==> src/rtl/pipeline_pkg.sv <==
// Shared pipeline definitions: architectural register index width and type.
package pipeline_pkg;
  localparam int REG_IDX_W = 5;
  localparam int NUM_REGS  = 32;
  typedef logic [REG_IDX_W-1:0] reg_idx_t;
endpackage

==> src/rtl/scoreboard_entry.sv <==
// One per-register outstanding-write counter: saturating up/down with clear,
// reporting busy (count > 0) and underflow (decrement requested at zero).
module scoreboard_entry #(
  parameter int MAX_COUNT = 3
) (
  input  logic       clk,
  input  logic       reset,
  input  logic       clear,
  input  logic       inc,
  input  logic       dec,
  output logic [1:0] count,
  output logic       busy,
  output logic       underflow
);
  logic       dec_ok;
  logic       inc_ok;
  logic [1:0] count_next;

  assign busy      = (count != 2'd0);
  assign underflow = dec && (count == 2'd0);
  assign dec_ok    = dec && (count != 2'd0);
  assign inc_ok    = inc && (count != 2'(MAX_COUNT));

  // Next count: a simultaneous valid inc and dec cancel out.
  always_comb begin
    count_next = count;
    case ({inc_ok, dec_ok})
      2'b10:   count_next = count + 2'd1;
      2'b01:   count_next = count - 2'd1;
      default: count_next = count;
    endcase
  end

  // Counter register; clear (flush) overrides inc and dec.
  always_ff @(posedge clk) begin
    if (reset) begin
      count <= 2'd0;
    end else if (clear) begin
      count <= 2'd0;
    end else begin
      count <= count_next;
    end
  end
endmodule

==> src/rtl/execute_scoreboard.sv <==
// Register-hazard scoreboard and issue gate for the execute stage.
// Define SCOREBOARD_BYPASS_EN to let RAW checks see a same-cycle retire.
module execute_scoreboard
  import pipeline_pkg::*;
#(
  parameter int MAX_PER_REG = 3,
  parameter int DEPTH       = 4
) (
  input  logic                clk,
  input  logic                reset,
  input  logic                flush,
  input  logic                issue_req,
  input  reg_idx_t            issue_rd,
  input  reg_idx_t            issue_rs1,
  input  reg_idx_t            issue_rs2,
  input  logic                issue_use_rs1,
  input  logic                issue_use_rs2,
  output logic                issue_stall,
  output logic                issue_accept,
  input  logic                retire_valid,
  input  reg_idx_t            retire_rd,
  output logic [NUM_REGS-1:0] busy_mask,
  output logic [2:0]          inflight_count,
  output logic                error
);
  logic [1:0]          cnt [NUM_REGS];
  logic [NUM_REGS-1:0] underflow;
  logic [2:0]          total;
  logic                byp1, byp2;
  logic                raw1, raw2, full, cap;
  logic                track_inc, ret_ok;

  assign cnt[0]       = 2'd0;
  assign underflow[0] = 1'b0;
  assign busy_mask[0] = 1'b0;

  genvar r;
  generate
    for (r = 1; r < NUM_REGS; r++) begin : g_entry
      scoreboard_entry #(.MAX_COUNT(MAX_PER_REG)) u_entry (
        .clk       (clk),
        .reset     (reset),
        .clear     (flush),
        .inc       (track_inc && (issue_rd == REG_IDX_W'(r))),
        .dec       (retire_valid && (retire_rd == REG_IDX_W'(r))),
        .count     (cnt[r]),
        .busy      (busy_mask[r]),
        .underflow (underflow[r])
      );
    end
  endgenerate

`ifdef SCOREBOARD_BYPASS_EN
  assign byp1 = retire_valid && (retire_rd == issue_rs1);
  assign byp2 = retire_valid && (retire_rd == issue_rs2);
`else
  assign byp1 = 1'b0;
  assign byp2 = 1'b0;
`endif

  // A bypass hit lowers the effective RAW count by one; full/capacity use raw state.
  assign raw1 = issue_use_rs1 && (issue_rs1 != 5'd0) && (cnt[issue_rs1] > {1'b0, byp1});
  assign raw2 = issue_use_rs2 && (issue_rs2 != 5'd0) && (cnt[issue_rs2] > {1'b0, byp2});
  assign full = (issue_rd != 5'd0) && (cnt[issue_rd] == 2'(MAX_PER_REG));
  assign cap  = (total == 3'(DEPTH));

  assign issue_stall    = issue_req && (raw1 || raw2 || full || cap);
  assign issue_accept   = issue_req && !issue_stall && !flush;
  assign track_inc      = issue_accept && (issue_rd != 5'd0);
  assign ret_ok         = retire_valid && (retire_rd != 5'd0) && !(|underflow) && !flush;
  assign inflight_count = total;

  // Total in-flight count of tracked (rd != 0) instructions.
  always_ff @(posedge clk) begin
    if (reset) begin
      total <= 3'd0;
    end else if (flush) begin
      total <= 3'd0;
    end else begin
      case ({track_inc, ret_ok})
        2'b10:   total <= total + 3'd1;
        2'b01:   total <= total - 3'd1;
        default: total <= total;
      endcase
    end
  end

  // One-cycle error pulse after a retire against an idle register.
  always_ff @(posedge clk) begin
    if (reset) begin
      error <= 1'b0;
    end else begin
      error <= !flush && (|underflow);
    end
  end
endmodule

==> config.mk <==
export PLATFORM = asap7
export DESIGN_NAME = execute_scoreboard
export DESIGN_NICKNAME = d
export VERILOG_FILES = /design/src/rtl/pipeline_pkg.sv /design/src/rtl/scoreboard_entry.sv /design/src/rtl/execute_scoreboard.sv
export SDC_FILE = /design/constraint.sdc
export NUM_CORES = 1
export LEC_CHECK = 0
export ABC_AREA = 1
export BUFFER_PORTS_ARGS = -buffer_cell BUFx3_ASAP7_75t_R
export CAP_MARGIN = 10
export CORE_ASPECT_RATIO = 0.5
export CORE_UTILIZATION = 25
export CORNER = BC
export DETAILED_ROUTE_END_ITERATION = 12
export REMOVE_ABC_BUFFERS = 1
export SLEW_MARGIN = 20
export SYNTH_ARGS = -nofsm -noshare
export SYNTH_HDL_FRONTEND = slang
export SYNTH_SLANG_ARGS = --single-unit
==> constraint.sdc <==
# times in ps, capacitances in fF
create_clock -name clk -period 260 [get_ports clk]
set_input_delay 13 -clock clk [delete_from_list [all_inputs] [get_ports clk]]
set_output_delay 13 -clock clk [all_outputs]
set_load 2 [all_outputs]
==> asap7_excerpts/config.mk <==
# Excerpt of asap7/config.mk
# The design's config.mk overrides what is set with ?=.
export DONT_USE_CELLS          = *x1p*_ASAP7* *xp*_ASAP7*
export DONT_USE_CELLS          += SDF* ICG*
export IO_PLACER_H             ?= M4
export IO_PLACER_V             ?= M5
export MIN_ROUTING_LAYER       ?= M2
export MIN_CLK_ROUTING_LAYER   ?= M4
export MAX_ROUTING_LAYER       ?= M7
==> asap7_excerpts/tech.lef <==
# Excerpt of asap7/lef/asap7_tech_1x_201209.lef
LAYER M2
  TYPE ROUTING ;
  DIRECTION HORIZONTAL ;
  WIDTH 0.018 ;
  PITCH 0.045 0.036 ;
END M2
LAYER M3
  TYPE ROUTING ;
  DIRECTION VERTICAL ;
  PITCH 0.036 ;
  WIDTH 0.018 ;
END M3
LAYER M4
  TYPE ROUTING ;
  DIRECTION HORIZONTAL ;
  PITCH 0.048 ;
  WIDTH 0.024 ;
END M4
LAYER M5
  TYPE ROUTING ;
  DIRECTION VERTICAL ;
  PITCH 0.048 ;
  WIDTH 0.024 ;
END M5
LAYER M6
  TYPE ROUTING ;
  DIRECTION HORIZONTAL ;
  PITCH 0.064 ;
  WIDTH 0.032 ;
END M6
LAYER M7
  TYPE ROUTING ;
  DIRECTION VERTICAL ;
  PITCH 0.064 ;
  WIDTH 0.032 ;
  TYPE ROUTING ;
  DIRECTION VERTICAL ;
END M7
# Excerpt of asap7/lef/asap7sc7p5t_28_R_1x_220121a.lef
SITE asap7sc7p5t
  CLASS CORE ;
  SIZE 0.054 BY 0.270 ;
END asap7sc7p5t
==> asap7_excerpts/setRC.tcl <==
# Excerpt of asap7/setRC.tcl
# Resistance in kohm and capacitance in fF, per um of wire. Final timing uses extracted values instead.
set_layer_rc -layer M2 -resistance 4.62311E-02 -capacitance 1.84542E-01
set_layer_rc -layer M3 -resistance 3.63251E-02 -capacitance 1.53955E-01
set_layer_rc -layer M4 -resistance 2.03083E-02 -capacitance 1.89434E-01
set_layer_rc -layer M5 -resistance 1.93005E-02 -capacitance 1.71593E-01
set_layer_rc -layer M6 -resistance 1.18619E-02 -capacitance 1.76146E-01
set_layer_rc -layer M7 -resistance 1.25311E-02 -capacitance 1.47030E-01
set_wire_rc -signal -resistance 3.23151E-02 -capacitance 1.73323E-01
set_wire_rc -clock -resistance 5.13971E-02 -capacitance 1.44549E-01
==> asap7_excerpts/cells.lib <==
/* Excerpt of the cell library that the flow read, with its values unchanged. It holds, for a
   selection of cell families, the type with the most instances after synthesis (run 1). Some cells
   of the worst setup path after layout (run 1) are included. Delay tables are given for some arcs
   of that path. All files have the units and conditions of the first. Other cells, attributes and
   tables are omitted. */
/* asap7/lib/NLDM/asap7sc7p5t_AO_RVT_FF_nldm_211120.lib.gz */
library (asap7sc7p5t_AO_RVT_FF_nldm_211120) {
  delay_model : table_lookup;
  capacitive_load_unit (1,ff);
  leakage_power_unit : "1pW";
  time_unit : "1ps";
  voltage_unit : "1V";
  nom_temperature : 0;
  nom_voltage : 0.77;
  operating_conditions (PVT_0P77V_0C) {
    process : 1;
    temperature : 0;
    voltage : 0.77;
  }
  lu_table_template (delay_template_7x7_x1) {
    variable_1 : input_net_transition;
    variable_2 : total_output_net_capacitance;
  }
  cell (AOI21x1_ASAP7_75t_R) {
    area : 0.11664;
    pin (Y) {
      direction : output;
      function : "(!A1 * !B) + (!A2 * !B)";
      max_capacitance : 23.04;
      timing () {
        related_pin : "A1";
        timing_sense : negative_unate;
        timing_type : combinational;
        cell_rise (delay_template_7x7_x1) {
          index_1 ("5, 10, 20, 40, 80, 160, 320");
          index_2 ("0.36, 0.72, 1.44, 2.88, 5.76, 11.52, 23.04");
          values ( \
            "5.96814, 7.00437, 8.97875, 12.7661, 20.1556, 34.7842, 63.9627", \
            "6.90835, 8.06032, 10.0689, 13.8955, 21.3279, 36.0135, 65.1987", \
            "8.19471, 9.52115, 11.8893, 16.1288, 23.6446, 38.3999, 67.5834", \
            "10.0914, 11.7436, 14.5985, 19.5889, 28.0893, 42.9824, 72.2318", \
            "12.8026, 14.9031, 18.5292, 24.7752, 35.0048, 51.9836, 82.2085", \
            "16.9301, 19.694, 24.4606, 32.3027, 45.0723, 65.3918, 100.019", \
            "23.0616, 26.7893, 33.0203, 43.1364, 59.5542, 85.3671, 126.967" \
          );
        }
      }
    }
    pin (A1) {
      direction : input;
      capacitance : 1.23979;
      rise_capacitance : 1.22328;
      fall_capacitance : 1.23979;
    }
    pin (A2) {
      direction : input;
      capacitance : 1.08977;
      rise_capacitance : 1.08884;
      fall_capacitance : 1.08977;
    }
    pin (B) {
      direction : input;
      capacitance : 1.24162;
      rise_capacitance : 1.24162;
      fall_capacitance : 1.23913;
    }
  }
}
/* asap7/lib/NLDM/asap7sc7p5t_INVBUF_RVT_FF_nldm_220122.lib.gz */
library (asap7sc7p5t_INVBUF_RVT_FF_nldm_211120) {
  lu_table_template (delay_template_7x7_x1) {
    variable_1 : input_net_transition;
    variable_2 : total_output_net_capacitance;
  }
  cell (BUFx6f_ASAP7_75t_R) {
    area : 0.1458;
    pin (Y) {
      direction : output;
      function : "A";
      max_capacitance : 184.32;
      timing () {
        related_pin : "A";
        timing_sense : positive_unate;
        timing_type : combinational;
        cell_rise (delay_template_7x7_x1) {
          index_1 ("5, 10, 20, 40, 80, 160, 320");
          index_2 ("2.88, 5.76, 11.52, 23.04, 46.08, 92.16, 184.32");
          values ( \
            "11.1796, 12.8783, 15.8158, 21.211, 31.6714, 52.4367, 93.878", \
            "12.7552, 14.4453, 17.3573, 22.7503, 33.1754, 54.0266, 95.4381", \
            "15.2904, 17.0001, 19.9247, 25.3504, 35.7968, 56.5456, 97.9057", \
            "18.7636, 20.5212, 23.5191, 28.9429, 39.4394, 60.216, 101.649", \
            "23.2679, 25.1298, 28.2278, 33.6601, 44.03, 64.9119, 106.453", \
            "28.7549, 30.8306, 34.1025, 39.6278, 50.11, 70.8639, 112.367", \
            "34.8474, 37.2272, 40.9109, 46.8083, 57.3144, 77.7961, 119.399" \
          );
        }
      }
    }
    pin (A) {
      direction : input;
      capacitance : 1.33316;
      rise_capacitance : 1.33316;
      fall_capacitance : 1.32962;
    }
  }
  cell (INVx1_ASAP7_75t_R) {
    area : 0.04374;
    leakage_power () {
      value : 32.6162;
    }
    pin (Y) {
      direction : output;
      function : "!A";
      max_capacitance : 46.08;
    }
    pin (A) {
      direction : input;
      capacitance : 0.683716;
      rise_capacitance : 0.683678;
      fall_capacitance : 0.683716;
    }
  }
}
/* asap7/lib/NLDM/asap7sc7p5t_SIMPLE_RVT_FF_nldm_211120.lib.gz */
library (asap7sc7p5t_SIMPLE_RVT_FF_nldm_250407) {
  lu_table_template (delay_template_7x7) {
    variable_1 : input_net_transition;
    variable_2 : total_output_net_capacitance;
  }
  cell (NAND2x1_ASAP7_75t_R) {
    area : 0.08748;
    cell_leakage_power : 73.0228;
    leakage_power () {
      value : 73.0228;
    }
    pin (Y) {
      direction : output;
      function : "(!A) + (!B)";
      max_capacitance : 46.08;
    }
    pin (A) {
      direction : input;
      capacitance : 1.07898;
      rise_capacitance : 1.07898;
      fall_capacitance : 1.04531;
    }
    pin (B) {
      direction : input;
      capacitance : 1.08055;
      rise_capacitance : 1.07894;
      fall_capacitance : 1.08055;
    }
  }
  cell (NAND2x2_ASAP7_75t_R) {
    area : 0.1458;
    pin (Y) {
      direction : output;
      function : "(!A) + (!B)";
      max_capacitance : 92.16;
      timing () {
        related_pin : "B";
        timing_sense : negative_unate;
        timing_type : combinational;
        cell_fall (delay_template_7x7) {
          index_1 ("5, 10, 20, 40, 80, 160, 320");
          index_2 ("1.44, 2.88, 5.76, 11.52, 23.04, 46.08, 92.16");
          values ( \
            "5.19586, 6.74077, 9.7204, 15.5943, 27.2733, 50.5912, 97.2108", \
            "6.33679, 8.18775, 11.2237, 17.1119, 28.8092, 52.1383, 98.758", \
            "7.66387, 10.1078, 13.9841, 20.1783, 31.9038, 55.2383, 101.869", \
            "9.16517, 12.4305, 17.5801, 25.558, 38.0818, 61.4642, 108.167", \
            "10.6479, 14.888, 21.7986, 32.4248, 48.6971, 73.8867, 120.57", \
            "11.4928, 17.1735, 26.2761, 40.5253, 62.1803, 94.8745, 145.462", \
            "10.3385, 17.9382, 30.049, 48.7805, 77.8976, 121.511, 187.362" \
          );
        }
      }
    }
    pin (A) {
      direction : input;
      capacitance : 2.09909;
      rise_capacitance : 2.09909;
      fall_capacitance : 2.03619;
    }
    pin (B) {
      direction : input;
      capacitance : 2.22176;
      rise_capacitance : 2.21795;
      fall_capacitance : 2.22176;
    }
  }
  cell (NOR2x1_ASAP7_75t_R) {
    area : 0.08748;
    cell_leakage_power : 45.8729;
    leakage_power () {
      value : 45.8729;
    }
    pin (Y) {
      direction : output;
      function : "(!A * !B)";
      max_capacitance : 46.08;
    }
    pin (A) {
      direction : input;
      capacitance : 1.08944;
      rise_capacitance : 1.05275;
      fall_capacitance : 1.08944;
    }
    pin (B) {
      direction : input;
      capacitance : 1.10419;
      rise_capacitance : 1.10419;
      fall_capacitance : 1.10223;
    }
  }
}
Word-level counts from Yosys, hierarchy flattened. Index checks and enable logic that the tools add are counted.

$add $sub $neg: 64. Order comparisons: 5. Equal/unequal tests: 159. Muxes and demuxes: 41. Bitwise operators: 3. Reductions and logical operators: 274.

Operators with widths (number): logical AND 1 bit (168); == test 5 bit (second input constant) (32); nonzero test 2 bit (63); case mux 2 bit (2 select lines) (31); == test 5 x 4 -> 1 bit (second input constant) (16); == test 2 bit (second input constant) (33); == test 2 x 1 -> 1 bit (second input constant) (32); adder 2 x 1 -> 2 bit (second input constant) (31); zero test 2 bit (31); != test 2 bit (second input constant) (31); subtractor 2 x 1 -> 2 bit (second input constant) (31); == test 5 x 3 -> 1 bit (second input constant) (8); OR reduction 31 bit (1); binary-select mux 2 bit (select 5 bit) (3); == test 5 x 2 -> 1 bit (second input constant) (4); nonzero test 5 bit (4); >= comparator 6 bit (second input constant) (3); inverter 5 -> 6 bit (3); two-way mux 2 bit (6); == test 5 x 1 -> 1 bit (second input constant) (2); case mux 3 bit (2 select lines) (1); > comparator 2 x 1 -> 1 bit (second input constant) (2); adder 3 x 1 -> 3 bit (second input constant) (1); == test 3 bit (second input constant) (1); other kinds (4) (8).

Register bits after elaboration: 66. Bits of input ports: 27. Output and inout port bits: 38. Logic and storage cells: 579.

Logic depth before layout (Yosys ltp). Gate-level depths: netlist (run 1).

Depth after elaboration: 18. Mapped depth: 19. Depth with buffers taken out: 17.

Modules after synthesis. Synthesis (run 1) repeated with hierarchy kept, for this count alone.

Cell total of the unflattened synthesis: 1001. Area, all modules: 112.587 µm².

Modules (own cells, without submodules): scoreboard_entry (times used 31, cells each 18, area an instance 2.202 µm², seq. area each 0.583 µm²); execute_scoreboard (times used 1, cells each 443, area an instance 44.338 µm², seq. area each 1.166 µm²).

Worst setup path before layout (run 1). No wires, ideal clock.

Path kind: register to register. Start point: register g_entry[6].u_entry.count[1]. End point: register total[0] (netlist: inflight_count[0]). Library setup time: 11.7 ps. Arrival time: 269.9 ps. Data required time: 248.3 ps. Setup slack: -21.6 ps. Stages on the path, launching flop included: 15. Path buffers: 1. Period minus slack after synthesis: 281.6 ps. Cell sequence: DFFHQNx1 -> NAND2x1 -> OA21x2 -> OAI21x1 -> AOI21x1 -> NOR2x1 -> NAND2x1 -> NAND2x1 -> INVx1 -> NOR3x2 -> BUFx6f -> AOI21x1 -> NOR2x1 -> XOR2x2 -> NOR2x1.

Longest elaborated chain between the ends: 15. Elaborated cells on any way between the ends: 33. Classes of those cells: 2 x order compare; 3 x eq/ne; 10 x mux; 18 x reduce/logical.

Ends and longest elaborated chain: start: declaration (RTL line scoreboard_entry.sv:11) `output logic [1:0] count,`; start signal: assignment (RTL line scoreboard_entry.sv:41) `count <= count_next;`; binary-select mux 2 bit (select 5 bit) (on tied branches) (RTL line execute_scoreboard.sv:62, execute_scoreboard.sv:63); two-way mux 2 bit (on tied branches) (2 in a row) (RTL line execute_scoreboard.sv:62, execute_scoreboard.sv:63); > comparator 2 x 1 -> 1 bit (on tied branches) (RTL line execute_scoreboard.sv:62, execute_scoreboard.sv:63); logical AND 1 bit (on tied branches) (RTL line execute_scoreboard.sv:62, execute_scoreboard.sv:63); logical OR 1 bit (RTL line execute_scoreboard.sv:67) `assign issue_stall = issue_req && (raw1 || raw2 || full || cap);`; logical OR 1 bit * (2 in a row) (RTL line execute_scoreboard.sv:67); logical AND 1 bit * (RTL line execute_scoreboard.sv:67); zero test 1 bit * (RTL line execute_scoreboard.sv:68) `assign issue_accept = issue_req && !issue_stall && !flush;`; logical AND 1 bit * (2 in a row) (RTL line execute_scoreboard.sv:68); named net issue_accept (RTL line execute_scoreboard.sv:19) `output logic issue_accept,`; logical AND 1 bit * (RTL line execute_scoreboard.sv:69) `assign track_inc = issue_accept && (issue_rd != 5'd0);`; == test 2 x 1 -> 1 bit / == test 2 bit (equally long branches) (RTL line execute_scoreboard.sv:80) `case ({track_inc, ret_ok})`; case mux 3 bit (2 select lines) / nonzero test 2 bit (equally long branches); end signal: assignment (RTL line execute_scoreboard.sv:81) `2'b10: total <= total + 3'd1;`; end signal: assignment (RTL line execute_scoreboard.sv:82) `2'b01: total <= total - 3'd1;`; end signal: assignment (RTL line execute_scoreboard.sv:83) `default: total <= total;`; end: declaration (RTL line execute_scoreboard.sv:28) `logic [2:0] total;`.

The timed path passes the listed nets; every way through them passes the cells marked *. The select of a mux whose other input is x is not followed. A chain may end at the register's enable or synchronous reset.

Final worst setup path (run 1).
Start point: register g_entry[22].u_entry.count[0]. End point: register g_entry[13].u_entry.count[1].

Longest elaborated chain between the ends: 17. Elaborated cells on any way between the ends: 29. Classes of those cells: 2 x order compare; 3 x eq/ne; 10 x mux; 14 x reduce/logical.

Ends and longest elaborated chain: start: declaration (RTL line scoreboard_entry.sv:11); start signal: assignment (RTL line scoreboard_entry.sv:41); binary-select mux 2 bit (select 5 bit) (on tied branches) (RTL line execute_scoreboard.sv:62, execute_scoreboard.sv:63); two-way mux 2 bit (on tied branches) (2 in a row) (RTL line execute_scoreboard.sv:62, execute_scoreboard.sv:63); > comparator 2 x 1 -> 1 bit (on tied branches) (RTL line execute_scoreboard.sv:62, execute_scoreboard.sv:63); logical AND 1 bit (on tied branches) (RTL line execute_scoreboard.sv:62, execute_scoreboard.sv:63); logical OR 1 bit (RTL line execute_scoreboard.sv:67); logical OR 1 bit * (2 in a row) (RTL line execute_scoreboard.sv:67); logical AND 1 bit * (RTL line execute_scoreboard.sv:67); zero test 1 bit * (RTL line execute_scoreboard.sv:68); logical AND 1 bit * (2 in a row) (RTL line execute_scoreboard.sv:68); logical AND 1 bit * (RTL line execute_scoreboard.sv:69); logical AND 1 bit * (RTL line execute_scoreboard.sv:44) `.inc (track_inc && (issue_rd == REG_IDX_W'(r))),`; logical AND 1 bit * (RTL line scoreboard_entry.sv:22) `assign inc_ok = inc && (count != 2'(MAX_COUNT));`; == test 2 x 1 -> 1 bit / == test 2 bit (equally long branches) (RTL line scoreboard_entry.sv:27) `case ({inc_ok, dec_ok})`; case mux 2 bit (2 select lines) / nonzero test 2 bit (equally long branches); end signal: assignment (RTL line scoreboard_entry.sv:41); end: declaration (RTL line scoreboard_entry.sv:11).

Every way passes the cells marked *; elsewhere a longest branch is shown, timed or not. The select of a mux whose other input is x is not followed.

The excerpt's cells in the synthesized netlist (run 1).
Instances and area: NOR2x1 (number 180, area of all instances 15.746 µm²); NAND2x1 (number 178, area of all instances 15.571 µm²); INVx1 (number 166, area of all instances 7.261 µm²); AOI21x1 (number 105, area of all instances 12.247 µm²); NAND2x2 (number 9, area of all instances 1.312 µm²); BUFx6f (number 8, area of all instances 1.166 µm²); types not in the excerpt (34) (number 526, area of all instances 70.203 µm²); all cells (number 1172, area of all instances 123.507 µm²).

Cell delays on the worst setup path of the routed design (run 1). Extracted parasitics: loads include the wires, and delays are computed at the effective capacitance, not at the whole load.

Path kind: register to register. Launch clock arrival: 43.3 ps.

Arcs: DFFHQNx1 (arc CLK -> QN, edges rise -> fall, wire delay to the input 0.0 ps, slew at the input 13.8 ps, output load 3.64 fF, arc delay 46.2 ps, output arrival 89.5 ps); NAND2x1 (arc A -> Y, edges fall -> rise, wire delay to the input 0.6 ps, slew at the input 29.4 ps, output load 3.57 fF, arc delay 23.1 ps, output arrival 113.2 ps); NOR2x1 (arc B -> Y, edges rise -> fall, wire delay to the input 1.3 ps, slew at the input 30.9 ps, output load 1.10 fF, arc delay 11.7 ps, output arrival 126.2 ps); NOR2x1 (arc A -> Y, edges fall -> rise, wire delay to the input 0.0 ps, slew at the input 12.9 ps, output load 1.58 fF, arc delay 11.0 ps, output arrival 137.2 ps); NOR2x1 (arc A -> Y, edges rise -> fall, wire delay to the input 0.2 ps, slew at the input 14.0 ps, output load 1.11 fF, arc delay 10.5 ps, output arrival 147.9 ps); NOR2x1 (arc A -> Y, edges fall -> rise, wire delay to the input 0.0 ps, slew at the input 11.2 ps, output load 2.86 fF, arc delay 14.0 ps, output arrival 161.9 ps); OAI21x1 (arc B -> Y, edges rise -> fall, wire delay to the input 0.2 ps, slew at the input 20.8 ps, output load 1.65 fF, arc delay 12.3 ps, output arrival 174.4 ps); NAND2x1 (arc B -> Y, edges fall -> rise, wire delay to the input 0.2 ps, slew at the input 14.9 ps, output load 2.41 fF, arc delay 14.0 ps, output arrival 188.7 ps); NAND2x2 (arc B -> Y, edges rise -> fall, wire delay to the input 0.3 ps, slew at the input 20.1 ps, output load 4.47 fF, arc delay 11.8 ps, output arrival 200.8 ps); NAND2x2 (arc A -> Y, edges fall -> rise, wire delay to the input 1.2 ps, slew at the input 17.6 ps, output load 4.33 fF, arc delay 15.8 ps, output arrival 217.8 ps); BUFx6f (arc A -> Y, edges rise -> rise, wire delay to the input 0.2 ps, slew at the input 20.3 ps, output load 3.86 fF, arc delay 15.6 ps, output arrival 233.7 ps); NOR3x2 (arc A -> Y, edges rise -> fall, wire delay to the input 0.9 ps, slew at the input 8.4 ps, output load 4.90 fF, arc delay 12.1 ps, output arrival 246.7 ps); NAND2x1 (arc A -> Y, edges fall -> rise, wire delay to the input 0.5 ps, slew at the input 29.9 ps, output load 1.87 fF, arc delay 18.5 ps, output arrival 265.6 ps); NAND2x1 (arc A -> Y, edges rise -> fall, wire delay to the input 0.1 ps, slew at the input 20.8 ps, output load 2.97 fF, arc delay 13.1 ps, output arrival 278.8 ps); BUFx3 (arc A -> Y, edges fall -> fall, wire delay to the input 0.3 ps, slew at the input 20.3 ps, output load 2.68 fF, arc delay 18.3 ps, output arrival 297.4 ps); NOR2x1 (arc B -> Y, edges fall -> rise, wire delay to the input 0.1 ps, slew at the input 8.2 ps, output load 1.15 fF, arc delay 8.1 ps, output arrival 305.6 ps); OAI21x1 (arc A2 -> Y, edges rise -> fall, wire delay to the input 0.1 ps, slew at the input 10.6 ps, output load 1.30 fF, arc delay 8.4 ps, output arrival 314.0 ps); AOI21x1 (arc A1 -> Y, edges fall -> rise, wire delay to the input 0.1 ps, slew at the input 12.7 ps, output load 0.83 fF, arc delay 8.8 ps, output arrival 322.9 ps).

Arrival time: 323.0 ps. Data required time: 290.0 ps. Setup slack: -33.0 ps.

==> metrics.md, run 1 <==
| Metric | Value |
|---|---|
| XOR/XNOR Fraction of Synth Area | `around 2.8%` |
| Top_reg_cell synth | `DFFHQNx1` |
| Total Routing Usage GR | `about 7.6%` |
| Antenna Nets Post-Route | `0` |
| Outcome | `complete, but fails checks` |
| Synth cell types | `40` |
| Worst r2r src | `g_entry[22].u_entry.count[0]$_SDFFE_PP0P_` |
| Total Die Area | `592 µm²` |
| Vias per Instance | `6.74` |
| Largest net degree at the start of global routing | `33` |
| Synthesis-to-finish area growth | `35.7%` |
| Fin cells | `~1700` |
| DR pass1 iterations | `4` |
| Layout cell share with drive strength beyond 1 | `40.8%` |
| Max Buffers Root-to-Sink | `2` |
| Fmax | `3410 MHz` |
| Die W | `approximately 33 µm` |
| Adder-cell area share of the yosys netlist | `0%` |
| Hold Path Sink | `g_entry[14].u_entry.count[1]$_SDFFE_PP0P_` |
| Register area share after synthesis | `~16%` |
| Final hold violation count | `0` |
| GP Congestion | `0.645` |
| Critical Path End Type | `register` |
| Slew Limit Fails | `0` |
| Worst slew pin tran | `~130 ps` |
| Die height | `between 15 and 20 µm` |
| Main combinational cell family by area after synthesis | `simple AND/OR/NAND/NOR gates` |
| Initial core utilization | `25.6%` |
| Synth Cell Area | `124 µm²` |
| Cell area after layout | `approximately 170 µm²` |
| Post-route setup TNS | `-1428 ps` |
| Clk root buf | `BUFx8` |
| Largest fanout on the critical path | `4` |
| Startpoint Class | `register` |
| Fillers | `roughly 2300` |
| Hold Buf Count CTS | `0` |
| Clock Latency Late Sink | `43 ps` |
| RSZ-0062 raised after global routing | `true` |
| Hold WS | `13.5 ps` |
| Post-route DRC | `0` |
| Compound-cell area share of the yosys netlist | `~29%` |
| Wire length per cell | `approximately 2.2 µm` |
| Synth async-reset ratio | `0%` |
| Min Tclk post-route | `293 ps` |
| Placed inst area | `between 150 and 200 µm²` |
| Port buffer count | `63` |
| Vias | `11401` |
| WL final | `3750 µm` |
| Number of I/O pins | `between 60 and 70` |
| Worst setup margin | `-33.0 ps` |
| Synth Warn # | `1` |
| Final setup vio count | `66` |
| Number of cells after detailed placement | `1628` |
| Peak supply drop | `roughly 3 mV` |
| Util after Layout | `roughly a third` |
| First-pass GRT wire length | `5600 µm` |
| Core Area | `483 µm²` |
| Failing checks | `negative setup slack` |
| Cts bufs inserted | `9` |
| Maxcap violations | `0` |
| Tcrit/Tclk final | `113%` |
| Simple-Gate Fraction of Synth Area | `40.8%` |
| Syn_area_per_cell | `0.105 µm²` |
| Clock skew | `3.17 ps` |
| Sink Count | `66` |
| Synthesis-stage register bit count | `66` |
| Relative slew slack | `58.9%` |
| Initial DRC count | `161` |
| Hold path start | `reset` |
| Ant diodes | `0` |
| Final #Nets | `1572` |
| CTS tree | `built` |
| Post-Synthesis Cells | `1172` |
| Required time of the worst setup path | `290 ps` |
| Crit path kind | `register to register` |
| Number of global-route vias before repair | `10215` |
| Leakage | `about 130 nW` |
| Worst Path Arrival | `323 ps` |
| DP HPWL | `3130 µm` |
| End of the worst register-to-register path | `g_entry[13].u_entry.count[1]$_SDFFE_PP0P_` |
| FP Rows | `57` |
| FF-to-FF path depth | `17` |
| CTS H-tree lvls | `3` |
| Worst min-delay path category | `input pin to register` |
| Setup slack, reg-to-reg | `-33 ps` |
| Clock slew at reported path FFs | `about 14 ps` |
| Total gr overflow | `0` |
| Hold Path Stages | `4` |
| P per Cell Area | `7210 nW/µm²` |
-- cell usage after synthesis (all sizes together), types with 5 or more instances --
master / number / area share (%)
AND2: 48 / 3.4
OAI22: 11 / 1.3
OAI21: 106 / 10
OR4: 18 / 1.5
AOI22: 10 / 1.2
AOI21: 105 / 9.9
NOR3: 7 / 1.0
AO21: 31 / 2.2
NAND3: 24 / 3.2
OA21: 17 / 1.4
NOR2: 185 / 13
AO31: 5 / 0.94
BUF: 76 / 5.7
AND3: 53 / 3.8
INV: 177 / 6.5
OR2: 7 / 0.50
XOR2: 18 / 2.4
DFFHQN: 66 / 16
NAND2: 187 / 14
-- how the worst max path moves through the flow --
| stage | startpoint | endpoint | slack, ps | cells past startpoint |
|---|---|---|---|---|
| 6_report | g_entry[22].u_entry.count[0]$_SDFFE_PP0P_ | g_entry[13].u_entry.count[1]$_SDFFE_PP0P_ | -33 | 17 |
| 2_1_floorplan | flush | g_entry[27].u_entry.count[1]$_SDFFE_PP0P_ | -77 | 4 |
| 4_1_cts | g_entry[21].u_entry.count[0]$_SDFFE_PP0P_ | issue_stall | -26 | 14 |
| 3_3_place_gp | issue_rd[0] | g_entry[29].u_entry.count[0]$_SDFFE_PP0P_ | -39 | 16 |
| 3_5_place_dp | issue_rd[0] | g_entry[29].u_entry.count[0]$_SDFFE_PP0P_ | -40 | 16 |
| 5_1_grt | g_entry[19].u_entry.count[0]$_SDFFE_PP0P_ | g_entry[13].u_entry.count[1]$_SDFFE_PP0P_ | -40 | 17 |
-- report_power, final --
| group | switching [mW] | internal (mW) |
|---|---|---|
| Combinational | 0.193 | 0.139 |
| Clock | 0.169 | 0.321 |
| Sequential | 0.00144 | 0.386 |
| Total | 0.363 | 0.845 |
-- state kept, by name, indices dropped and copies added, names as in the netlist --
register and count:
error 1, g_entry.u_entry.count 62, inflight_count 3
-- critical path: stages, from the launching register on --
cell,delay [ps]
DFFHQNx1,46
NAND2x1,23
NOR2x1,12
NOR2x1,11
NOR2x1,10
NOR2x1,14
OAI21x1,12
NAND2x1,14
NAND2x2,12
NAND2x2,16
BUFx6f,16
NOR3x2,12
NAND2x1,18
NAND2x1,13
BUFx3,18
NOR2x1,8
OAI21x1,8
AOI21x1,9
-- metrics by stage --
step	setup slack, ps	power, mW
after floorplan	-76.7	0.563
after global placement	-38.7	0.700
after detailed placement	-40.2	0.700
after CTS	-26.5	1.21
after global routing	-40.0	1.23
final	-33.0	1.21
-- area by class of cell --
cell class / count / area (µm²) / share of cell area [%]
repair buffers: 437 / 40.7 / 24.3
well taps: 143 / 4.17 / 2.49
clock buffers: 14 / 3.03 / 1.81
flip-flops and latches: 66 / 19.3 / 11.5
tie cells: 1 / 0.0437 / 0.0261
clock inverters: 1 / 0.0729 / 0.0435
multi-input cells: 853 / 92.2 / 55.0
inverters: 177 / 8.14 / 4.85
-- layout by cell type, fill, tap and decap left out, types with 18 or more instances in the layout --
cell | synthesis | routed
NAND2x1 | 178 | 154
OR4x1 | 18 | 18
OAI21x1 | 106 | 106
NAND2x2 | 9 | 33
NOR2x1 | 180 | 163
AOI21x1 | 105 | 105
BUFx6f | 8 | 42
AND2x2 | 48 | 45
NOR2x2 | 5 | 22
AO21x1 | 31 | 31
INVx1 | 166 | 161
BUFx3 | 5 | 394
AND3x1 | 53 | 52
DFFHQNx1 | 66 | 63
NAND3x1 | 23 | 22
-- what timing repair did --
action / CTS / global route
gates resized for setup: 66 / 13
pin swaps: 86 / 52
cloned: 2 / 0
setup buffers: 33 / 17
endpoints found under the setup margin: 67 / 67
-- per-layer routing --
| metal | up-vias | track usage (%) | wire (µm) |
|---|---|---|---|
| M7 | - | 0.0568 | 2 |
| M6 | 2 | 0 | 0 |
| M5 | 2 | 1.64 | 100 |
| M4 | 103 | 1.37 | 343 |
| M3 | 653 | 16.0 | 1890 |
| M2 | 6166 | 17.8 | 1410 |
| M1 | 4475 | - | - |
-- logic make-up after synthesis --
family | after synthesis
AOI/OAI and AO/OA | 297
xor gates and xnor gates | 21
buffers and inverters | 253
DFF | 66
other | 1
and+or+nand+nor | 534
(Power assumes the default switching activity.)
==> run 2, diff against run 1 <==
==> constraint.sdc (replaced) <==
# times in ps, capacitances in fF
create_clock -name clk -period 275 [get_ports clk]
set_input_delay 13.75 -clock clk [delete_from_list [all_inputs] [get_ports clk]]
set_output_delay 13.75 -clock clk [all_outputs]
set_load 2 [all_outputs]
==> run 2 against run 1 <==
Net effect: the run still ends with negative setup slack unresolved; core utilization decreased by 1.5 points; total power fell by 13%; clock-buffer cell count is the same; clock skew fell by 0.28 ps; global-route usage shrank 0.23 points; final cell count down 3.5%; sequential power fell by 5.4%; die area unchanged; setup slack better by 13 ps; critical endpoint is now g_entry[2].u_entry.count[1]$_SDFFE_PP0P_; largest power group unchanged.
==> metrics.md, run 2 (synthesis results as in run 1) <==
| Metric | Value |
|---|---|
| Total Routing Usage GR | `7.41%` |
| Total gr overflow | `0` |
| Setup slack at placement | `-28.2 ps` |
| Worst Path Arrival | `325 ps` |
| Final #Nets | `1513` |
| Worst slew pin tran | `127 ps` |
| DR WL M4 | `approximately 350 µm` |
| Slew Limit Fails | `0` |
| Sink Count | `66` |
| Crit path kind | `register to register` |
| Fin cells | `1632` |
| Antenna Nets Post-Route | `0` |
| Initial core utilization | `around 26%` |
| Failing checks | `negative setup slack` |
| First-pass GRT wire length | `roughly 5400 µm` |
| WL M3 | `about 1900 µm` |
| Vias per Instance | `6.86` |
| Die height | `17.7 µm` |
| Critical Path End Type | `register` |
| WL final | `around 3700 µm` |
| Util after Layout | `33.2%` |
| Total Die Area | `around 600 µm²` |
| Synthesis-to-finish area growth | `29.9%` |
| Maxcap violations | `0` |
| Largest fanout on the critical path | `6` |
| Post-route DRC | `0` |
| Clock skew | `around 2.9 ps` |
| Required time of the worst setup path | `304 ps` |
| Clk root buf | `BUFx8` |
| Flip-flop and latch area | `19.3 µm²` |
| Max Buffers Root-to-Sink | `2` |
| GP Congestion | `0.644` |
| Leakage | `~120 nW` |
| Final setup vio count | `59` |
| Largest register FFs | `62` |
| Final hold violation count | `0` |
| Fmax | `3380 MHz` |
| FF-to-FF path depth | `16` |
| Tcrit/Tclk final | `107%` |
| Startpoint Class | `register` |
| Core Area | `483 µm²` |
| CTS H-tree lvls | `3` |
| Worst min-delay path category | `input pin to register` |
| Largest register by flop count | `g_entry.u_entry.count` |
| Number of global-route vias before repair | `a little under 10000` |
| Number of I/O pins | `65` |
| Largest net degree at the start of global routing | `33` |
| Ant diodes | `0` |
| Cts bufs inserted | `9` |
| DR pass1 iterations | `4` |
| Worst setup margin | `-20.4 ps` |
| Fillers | `2335` |
| Initial DRC count | `approximately 180` |
| DP HPWL | `3040 µm` |
| Hold Path Stages | `4` |
| Hold Buf Count CTS | `0` |
| Layout cell share with drive strength beyond 1 | `37.3%` |
| M2 Routed Length | `~1400 µm` |
| Min Tclk post-route | `295 ps` |
| P per Cell Area | `6580 nW/µm²` |
| Vias | `roughly 11000` |
| Clock slew at reported path FFs | `13 ps` |
| FP Rows | `57` |
| Peak supply drop | `2.92 mV` |
| Number of cells after detailed placement | `1576` |
| Most common cell after layout, fill and taps aside | `BUFx3` |
| Multi-input gate area | `91.2 µm²` |
| Post-route setup TNS | `-612 ps` |
| Relative slew slack | `60.2%` |
| Commonest cells after routing, fill and taps aside | `BUFx3 (344), NOR2x1 (168), NAND2x1 (165), INVx1 (162), OAI21x1 (106)` |
| Clock Latency Late Sink | `43 ps` |
| Outcome | `complete, but fails checks` |
| Wire length per cell | `between 2 and 2.5 µm` |
| Die W | `33.4 µm` |
| RSZ-0062 raised after global routing | `true` |
| Port buffer count | `63` |
| CTS tree | `built` |
[run 2: cell count changes in the layout (fill, tap and decap cells not counted), sizes merged]
cell / previous run / this run
INV: 178 / 177
BUF: 451 / 392
[run 2: power breakdown]
part / total [mW] / leakage (nW) / switching, mW / internal (mW)
clock network: 0.394 / 2.32 / 0.147 / 0.246
logic: 0.295 / 110 / 0.179 / 0.117
registers: 0.366 / 11.1 / 0.00137 / 0.365
[run 2: final timing paths]
path | start | endpoint | slack (ps)
worst max-delay path | g_entry[19].u_entry.count[0]$_SDFFE_PP0P_ | g_entry[2].u_entry.count[1]$_SDFFE_PP0P_ | -20
worst min register to register | g_entry[27].u_entry.count[1]$_SDFFE_PP0P_ | g_entry[27].u_entry.count[1]$_SDFFE_PP0P_ | 48
worst max register to register | g_entry[19].u_entry.count[0]$_SDFFE_PP0P_ | g_entry[2].u_entry.count[1]$_SDFFE_PP0P_ | -20
worst min-delay path | reset | g_entry[15].u_entry.count[1]$_SDFFE_PP0P_ | 7
[run 2: timing repair]
action                     CTS  global route
setup buffers               31            12
pin swaps                   45            45
setup endpoints to repair   61            66
cloned                       1             0
resized for setup           30            20
[run 2: critical path, cell delays in order (launching register included)]
cell and delay (ps):
DFFHQNx1 44, NAND2x1 26, OAI21x1 12, AOI21x1 13, NOR2x1 10, NOR2x1 12
BUFx3 15, AOI21x1 8, NOR2x1 15, NOR2x2 14, NAND3x2 16, BUFx6f 19
BUFx3 14, NOR2x1 7, XOR2x2 26, OR2x2 19, AOI21x1 8
[run 2: layout make-up]
| class | count | share of cell area [%] |
|---|---|---|
| sequential | 66 | 12.0 |
| tap | 143 | 2.60 |
| clock buffer | 14 | 1.62 |
| multi-input combinational | 853 | 56.8 |
| inverter | 177 | 5.06 |
| timing repair buffer | 378 | 21.8 |
| tie | 1 | 0.0273 |
[run 2: through the flow]
| stage | instance area, µm² | hold slack [ps] | power (mW) |
|---|---|---|---|
| final | 160 | 6.59 | 1.06 |
| after global routing | 160 | 5.49 | 1.08 |
| after CTS | 158 | 4.17 | 1.05 |
| after detailed placement | 152 | 47.6 | 0.652 |
| after global placement | 152 | 47.6 | 0.652 |
| after floorplan | 116 | 36.3 | 0.532 |
[run 2: per-layer routing]
| metal | track usage (%) | part of all wire (%) |
|---|---|---|
| M5 | 1.27 | 2.2 |
| M3 | 15.9 | 51 |
| M2 | 16.7 | 37 |
| M4 | 1.74 | 9.6 |
| M6 | 0 | 0 |
| M7 | 0 | 0 |
